### config.mk
export PLATFORM = ihp-sg13g2
export DESIGN_NAME = latch_word_serializer
export DESIGN_NICKNAME = d
export VERILOG_FILES = /design/src/rtl/latch_word_serializer.sv
export SDC_FILE = /design/constraint.sdc
export NUM_CORES = 1
export LEC_CHECK = 0
export BUFFER_PORTS_ARGS = -buffer_cell sg13g2_buf_2
export CORE_AREA = 18 18 81 84
export CTS_BUF_LIST = sg13g2_buf_4 sg13g2_buf_8 sg13g2_buf_16
export CTS_CLUSTER_SIZE = 6
export DETAILED_ROUTE_END_ITERATION = 10
export DIE_AREA = 0 0 99 102
export PLACE_DENSITY = 0.54
export SLEW_MARGIN = 20
export SYNTH_ARGS = -nofsm -noshare
export SYNTH_HDL_FRONTEND = slang
export SYNTH_SLANG_ARGS = --single-unit
### constraint.sdc
create_clock -name CLK -period 0.8 [get_ports CLK]
set_input_delay 0.16 -clock CLK [delete_from_list [all_inputs] [get_ports CLK]]
set_output_delay 0.16 -clock CLK [all_outputs]
set_load 0.03 [all_outputs]
### src/rtl/latch_word_serializer.sv
// Parallel-in, serial-out reader for a latched word: captures D on an accepted LOAD,
// shifts it out one bit per clock with SO_VALID, then pulses DONE and returns to idle.
module latch_word_serializer #(
   parameter int WIDTH     = 8,
   parameter bit MSB_FIRST = 1'b0
) (
   input  logic             CLK,
   input  logic             RST_n,
   input  logic [WIDTH-1:0] D,
   input  logic             LOAD,
   output logic             READY,
   output logic             SO,
   output logic             SO_VALID,
   output logic             DONE
);

   localparam int CNT_W = $clog2(WIDTH);
   localparam logic [CNT_W-1:0] CNT_LAST = CNT_W'(WIDTH - 1);

   typedef enum logic [1:0] {
      S_IDLE  = 2'd0,
      S_SHIFT = 2'd1,
      S_FIN   = 2'd2
   } state_t;

   state_t           state_q, state_d;
   logic [WIDTH-1:0] sr_q, sr_d;
   logic [CNT_W-1:0] cnt_q, cnt_d;

   always_ff @(posedge CLK or negedge RST_n) begin
      if (!RST_n) begin
         state_q <= S_IDLE;
         sr_q    <= '0;
         cnt_q   <= '0;
      end else begin
         state_q <= state_d;
         sr_q    <= sr_d;
         cnt_q   <= cnt_d;
      end
   end

   // LOAD is only looked at in IDLE, so requests during a word in flight are dropped.
   always_comb begin
      state_d = state_q;
      sr_d    = sr_q;
      cnt_d   = cnt_q;
      unique case (state_q)
         S_IDLE: begin
            if (LOAD) begin
               sr_d    = D;
               cnt_d   = '0;
               state_d = S_SHIFT;
            end
         end
         S_SHIFT: begin
            sr_d = MSB_FIRST ? (sr_q << 1) : (sr_q >> 1);
            if (cnt_q == CNT_LAST) begin
               cnt_d   = '0;
               state_d = S_FIN;
            end else begin
               cnt_d = cnt_q + CNT_W'(1);
            end
         end
         S_FIN: begin
            state_d = S_IDLE;
         end
         default: begin
            state_d = S_IDLE;
         end
      endcase
   end

   assign READY    = (state_q == S_IDLE);
   assign SO_VALID = (state_q == S_SHIFT);
   assign DONE     = (state_q == S_FIN);
   assign SO       = SO_VALID & (MSB_FIRST ? sr_q[WIDTH-1] : sr_q[0]);

endmodule
==> results of run 1 <==
[worst min-delay path by stage]
stage | startpoint | endpoint | slack [ps] | cells past startpoint
floorplan | RST_n | cnt_q[0]$_DFFE_PN0P_ | 260 | 0
global placement | sr_q[2]$_DFFE_PN0P_ | sr_q[2]$_DFFE_PN0P_ | 280 | 2
detailed placement | sr_q[2]$_DFFE_PN0P_ | sr_q[2]$_DFFE_PN0P_ | 290 | 2
CTS | D[7] | sr_q[7]$_DFFE_PN0P_ | 210 | 3
global route | D[7] | sr_q[7]$_DFFE_PN0P_ | 210 | 3
finish | D[7] | sr_q[7]$_DFFE_PN0P_ | 220 | 3
[through the flow]
stage / TNS (ps) / total power, mW
CTS: -86.0 / 2.51
floorplan: 0 / 1.87
global placement: 0 / 2.07
finish: -64.0 / 2.56
global route: -663 / 2.70
detailed placement: 0 / 2.07
[final cells by class]
class | instances | share of cell area [%]
Sequential cell | 13 | 38.7
Timing Repair Buffer | 34 | 25.4
Multi-Input combinational cell | 51 | 31.8
Inverter | 3 | 1.10
Clock inverter | 1 | 0.329
Clock buffer | 3 | 2.63
[logic make-up after synthesis]
logic type,after synthesis
AO/OA/AOI/OAI,27
flip-flops,13
AND/OR/NAND/NOR,21
buffers and inverters,9
multiplexers,3
[tightest hold or removal path, delay by kind of cell]
family	cells	cell delay, ps
compound gates	2	150
buf+inv	1	60
[what timing repair did]
action	CTS	global route
setup buffers	3	2
hold endpoints to repair	0	0
pin swaps	1	1
endpoints found under the setup margin	4	13
gates resized for setup	15	5
[cells in the final DEF (no fill, tap or decap), drive strengths merged]
| cell | instances |
|---|---|
| buf | 37 |
| o21ai | 19 |
| dfrbpq | 13 |
| nor2b | 10 |
| a22oi | 8 |
| inv | 4 |
| nor2 | 3 |
| mux2 | 3 |
| or2 | 2 |
| nand2 | 2 |
| and2 | 1 |
| nand4 | 1 |
| nor4 | 1 |
| nand2b | 1 |
[power breakdown]
| group | internal, mW | switching (mW) |
|---|---|---|
| Combinational | 0.518 | 0.412 |
| Clock | 0.142 | 0.140 |
| Sequential | 1.23 | 0.121 |
| Total | 1.89 | 0.674 |
[state kept, by name, indices dropped and copies added, names as in the netlist]
signal	flops
cnt_q	3
state_q	2
sr_q	8
[metal layers]
metal   share of wire, %  track usage [%]  up-vias
Metal1                 -                -      334
Metal2                61             8.93      285
Metal3                38             4.79        8
Metal4               1.4                0        0
Metal5                 0                0        -
==> results.sh, run 1 <==
export IMPL_drv_cap=0
export IMPL_rows=17
export IMPL_required_ps=640
export IMPL_die_h_um=102
export IMPL_die_area_sq_mm=0.0101
export IMPL_min_period_ps=832
export IMPL_dpl_worst_slack_ps=54.8
export IMPL_dr_pass1_iters=4
export IMPL_numPortBuffers=14
export IMPL_holdWs_ps=221
export IMPL_finalMaxSlewViolations=0
export IMPL_critical_path_cell_chain="inv_2 -> nor2_2 -> and2_2 -> buf_8"
export IMPL_drv_fanout=0
export IMPL_syn_area_per_cell_sq_um=17.3
export IMPL_core_area_sq_mm=0.00401
export IMPL_layout_drive_gt1_share_pct=34.3
export IMPL_cp_start_kind="flip-flop"
export IMPL_dr_wl_metal4_um=32
export IMPL_start_util_pct=31.4
export IMPL_post_route_period_util_pct=104
export IMPL_clock_root_buffer="buf_4"
export IMPL_crit_buf_inv=2
export IMPL_wl_um=2340
export IMPL_area_growth_pct=31.2
export IMPL_synthTopCellsByCount="o21ai_1, dfrbpq_1, nor2b_1, a22oi_1, buf_2"
export IMPL_dpl_hpwl_um=1700
export IMPL_cts_clk_slew_worst_paths_ps=50
export IMPL_holdBufCountCts=0
export IMPL_clkSinkCount=13
export IMPL_grt_pass1_vias=625
export IMPL_metal2_length_um=1420
export IMPL_wl_metal3_um=891
export IMPL_synth_area_sq_mm=0.00126
export IMPL_ys_warn_count=1
export IMPL_rrSetupSlack_ps=0
export IMPL_multiInputGateArea_sq_um=526
export IMPL_h_tree_depth=1
export IMPL_cp_endpoint="SO"
export IMPL_yosys_cell_count_top_type="o21ai_1"
export IMPL_synth_compound_area_share_pct=20.6
export IMPL_clk_latency_ps=180
export IMPL_tapCellCount=0
export IMPL_hold_path_class="in2reg"
export IMPL_hold_viol_final=0
export IMPL_fin_ws_ps=-31.5
export IMPL_syn_num_nets=84
export IMPL_ys_seq_elements=13
export IMPL_dp_cells=96
export IMPL_nFillCells=262
export IMPL_grt_usage_pct=3.33
export IMPL_vias=627
export IMPL_final_util_pct=41.3
export IMPL_cts_tree="built"
export IMPL_outcome="finished, violations left"
export IMPL_antenna_found_initial=0
export IMPL_synthMuxAreaShare_pct=4.32
export IMPL_synth_simple_gate_area_share_pct=15.0
export IMPL_clock_skew_ps=4.29
export IMPL_pin_count=15
export IMPL_syn_inst=73
export IMPL_antennaDiodeCount=0
export IMPL_leakagePower_nw=156
export IMPL_synth_xor_area_share_pct=0
export IMPL_relSlewSlack_pct=95.0
export IMPL_max_stage_delay_ps=210
export IMPL_cp_depth=4
export IMPL_fin_area_sq_mm=0.00165
export IMPL_slowest_stage="dfrbpq_2"
export IMPL_setup_viol=5
export IMPL_cts_buffers=3
export IMPL_nNetsFinal=117
export IMPL_p_per_area_mw_per_mm2=1550
export IMPL_yosysTopAreaCell="dfrbpq_1"
export IMPL_final_cells=105
export IMPL_regArea_sq_um=640
export IMPL_synth_top_area_share_pct=50.5
export IMPL_r2r_cells=5
export IMPL_r2r_end="cnt_q[2]$_DFFE_PN0P_"
export IMPL_rsz0062_at_grt="true"
export IMPL_crit_fanout=4
export IMPL_ant_nets=0
export IMPL_die_w_um=99
export IMPL_placed_cell_area_sq_mm=0.00145
export IMPL_drt_iter0_drc=16
export IMPL_tightest_slew_ps=125
export IMPL_synth_cell_types=17
export IMPL_max_freq_mhz=1200
export IMPL_synth_comb_area_leader="compound AO/OA/AOI/OAI gates"
export IMPL_gp_congestion=0.471
export IMPL_cp_end_kind="primary output"
export IMPL_overflow=0
export IMPL_grt_max_degree=8
export IMPL_vdd_drop_max_mv=7.34
export IMPL_wl_per_cell_um=22.3
export IMPL_clk_path_buf_depth=2
export IMPL_grt_first_pass_wirelength_um=3720
export IMPL_worstPathArrival_ps=670
export IMPL_ys_seq_area_share_pct=50.5
export IMPL_violations="setup timing"
export IMPL_ys_flop_type="dfrbpq_1"
export IMPL_cp_startpoint="state_q[0]$_DFFE_PN0P_"
export IMPL_vias_per_cell=5.97
export IMPL_drc=0
export IMPL_synth_area_leaders="dfrbpq_1, o21ai_1, nor2b_1, a22oi_1, mux2_1"
export IMPL_path_class="reg2out"
export IMPL_crit_family="flip-flops"
export IMPL_rr_startpoint="state_q[1]$_DFFE_PN0P_"
Note: power is estimated with default switching activity, not from simulation.
==> inputs of run 2 (changes only) <==
--- a/config.mk
+++ b/config.mk
@@ -7,11 +7,11 @@
 export LEC_CHECK = 0
 export BUFFER_PORTS_ARGS = -buffer_cell sg13g2_buf_2
 export CORE_AREA = 18 18 81 84
-export CTS_BUF_LIST = sg13g2_buf_4 sg13g2_buf_8 sg13g2_buf_16
+export CTS_BUF_LIST = sg13g2_buf_4
 export CTS_CLUSTER_SIZE = 6
 export DETAILED_ROUTE_END_ITERATION = 10
 export DIE_AREA = 0 0 99 102
-export PLACE_DENSITY = 0.54
+export PLACE_DENSITY = 0.52
 export SLEW_MARGIN = 20
 export SYNTH_ARGS = -nofsm -noshare
 export SYNTH_HDL_FRONTEND = slang
==> constraint.sdc (replaced) <==
create_clock -name CLK -period 0.9 [get_ports CLK]
set_input_delay 0.18 -clock CLK [delete_from_list [all_inputs] [get_ports CLK]]
set_output_delay 0.18 -clock CLK [all_outputs]
set_load 0.03 [all_outputs]
==> run 2 against run 1 <==
  * The flow now finishes without violations
  * Flip-flop and latch count did not move
  * Design area fell by 8.1%
  * Sequential power fell by 11%
  * Clock skew fell by 1.3 ps
  * Non-clock buffer count fell by 3
  * Combinational power fell by 27%
  * Power fell by 17%
  * Critical path type unchanged
  * Largest cell class unchanged
==> results.sh, run 2 (synthesis results as in run 1) <==
export IMPL_path_class="reg2out"
export IMPL_grt_first_pass_wirelength_um=3480
export IMPL_die_area_sq_mm=0.0101
export IMPL_clock_root_buffer="buf_4"
export IMPL_rsz0062_at_grt="false"
export IMPL_die_w_um=99
export IMPL_cp_endpoint="READY"
export IMPL_layout_commonest_cell="o21ai_1"
export IMPL_final_cell_mix="o21ai_1, buf_2, dfrbpq_1, buf_1, nor2b_1"
export IMPL_dp_cells=93
export IMPL_top_regs="sr_q (8), cnt_q (3), state_q (2)"
export IMPL_min_period_ps=857
export IMPL_nNetsFinal=114
export IMPL_area_growth_pct=20.6
export IMPL_post_route_period_util_pct=95.3
export IMPL_critical_path_cell_chain="buf_2 -> nor2_1 -> buf_2"
export IMPL_layout_drive_gt1_share_pct=29.4
export IMPL_rrSetupSlack_ps=130
export IMPL_worstPathArrival_ps=680
export IMPL_combPwrFrac_pct=31.9
export IMPL_top_register="sr_q"
export IMPL_dpl_hpwl_um=1720
export IMPL_overflow=0
export IMPL_leakagePower_nw=162
export IMPL_drt_iter0_drc=35
export IMPL_cp_end_kind="primary output"
export IMPL_crit_path_frequent_cell="buf_2"
export IMPL_clk_latency_ps=170
export IMPL_cts_clk_slew_worst_paths_ps=50
export IMPL_grt_max_degree=9
export IMPL_tightest_slew_ps=145
export IMPL_gp_congestion=0.459
export IMPL_grt_pass1_vias=600
export IMPL_required_ps=720
export IMPL_relSlewSlack_pct=94.2
export IMPL_wl_um=2200
export IMPL_clock_skew_ps=2.99
export IMPL_vdd_drop_max_mv=6.40
export IMPL_cp_start_kind="flip-flop"
export IMPL_tapCellCount=0
export IMPL_core_area_sq_mm=0.00401
export IMPL_pin_count=15
export IMPL_h_tree_depth=1
export IMPL_cts_buffers=3
export IMPL_seq_power_share_pct=56.3
export IMPL_die_h_um=102
export IMPL_crit_fanout=8
export IMPL_rr_startpoint="state_q[0]$_DFFE_PN0P_"
export IMPL_setup_tns_ps=0
export IMPL_drv_cap=0
export IMPL_r2r_cells=5
export IMPL_p_sw_mw=0.554
export IMPL_total_power_mw=2.12
export IMPL_antennaDiodeCount=0
export IMPL_internal_power_mw=1.57
export IMPL_grt_usage_pct=3.21
export IMPL_max_stage_delay_ps=200
export IMPL_drv_fanout=0
export IMPL_start_util_pct=31.4
export IMPL_p_sw_share_pct=26.1
export IMPL_outcome="completed"
export IMPL_largest_reg_flops=8
export IMPL_wl_per_cell_um=21.5
export IMPL_dr_pass1_iters=4
export IMPL_clkSinkCount=13
export IMPL_antenna_found_initial=0
export IMPL_rows=17
export IMPL_clkPwrFrac_pct=11.7
export IMPL_slowest_stage="dfrbpq_2"
export IMPL_max_freq_mhz=1170
export IMPL_vias=580
export IMPL_numPortBuffers=14
export IMPL_clk_path_buf_depth=2
export IMPL_vias_per_cell=5.69
export IMPL_drc=0
export IMPL_ant_nets=0
export IMPL_finalMaxSlewViolations=0
export IMPL_setup_viol=0
export IMPL_cts_tree="built"
export IMPL_r2r_end="sr_q[5]$_DFFE_PN0P_"
export IMPL_p_per_area_mw_per_mm2=1400
export IMPL_final_cells=102
export IMPL_cp_startpoint="state_q[0]$_DFFE_PN0P_"
export IMPL_hold_viol_final=0
export IMPL_hold_path_class="in2async"
==> run 2: how the worst min path moves through the flow <==
stage	start	end	slack, ps	cells after the start
6_report	RST_n	state_q[0]$_DFFE_PN0P_	230	1
5_1_grt	D[7]	sr_q[7]$_DFFE_PN0P_	210	3
4_1_cts	RST_n	state_q[0]$_DFFE_PN0P_	230	1
3_5_place_dp	sr_q[1]$_DFFE_PN0P_	sr_q[1]$_DFFE_PN0P_	290	2
3_3_place_gp	sr_q[4]$_DFFE_PN0P_	sr_q[4]$_DFFE_PN0P_	280	2
2_1_floorplan	sr_q[0]$_DFFE_PN0P_	sr_q[0]$_DFFE_PN0P_	270	2
==> run 2: what timing repair did <==
| action | in CTS | in global routing |
|---|---|---|
| gates resized for setup | 3 | 3 |
| pin swaps | 1 | 2 |
| endpoints found under the setup margin | 2 | 3 |
| setup buffers | 2 | 3 |
| hold buffers | 0 | 0 |
==> run 2: power groups by stage <==
stage	clock (mW)	combinational (mW)	sequential, mW
2_1_floorplan	0	0.485	1.17
3_3_place_gp	0	0.605	1.21
3_5_place_dp	0	0.607	1.21
4_1_cts	0.258	0.642	1.20
5_1_grt	0.286	0.744	1.21
6_report	0.249	0.677	1.20
==> run 2: critical path: cells and delay by family, from the launching register on <==
family,cells,cell delay (ps)
AND/OR/NAND/NOR,1,70
flip-flops,1,200
buffers and inverters,2,230
==> run 2: layer usage <==
metal	part of all wire (%)	wire [um]	vias to the layer above	track usage [%]
Metal1	-	-	325	-
Metal2	54	1190	245	8.09
Metal3	45	982	10	5.05
Metal4	0.91	20	0	0
Metal5	0	0	-	0
==> run 2: cell type report <==
cell class,instances,area (sq um)
clock buffer,3,43.5
clock inverter,1,5.44
fill,264,2490
inverter,3,18.1
multi-input combinational,51,510
sequential,13,640
timing repair buffer,31,303
==> run 2: through the flow <==
step | cell area [sq um] | hold WS, ps | utilization [%] | setup slack, ps
2_1_floorplan | 1260 | 269 | - | 25.0
3_5_place_dp | 1410 | 287 | 35.2 | 111
4_1_cts | 1480 | 226 | 37.0 | 20.2
5_1_grt | 1520 | 214 | 37.9 | 0.277
6_report | 1520 | 228 | 37.9 | 42.6
3_3_place_gp | 1410 | 280 | 35.2 | 122
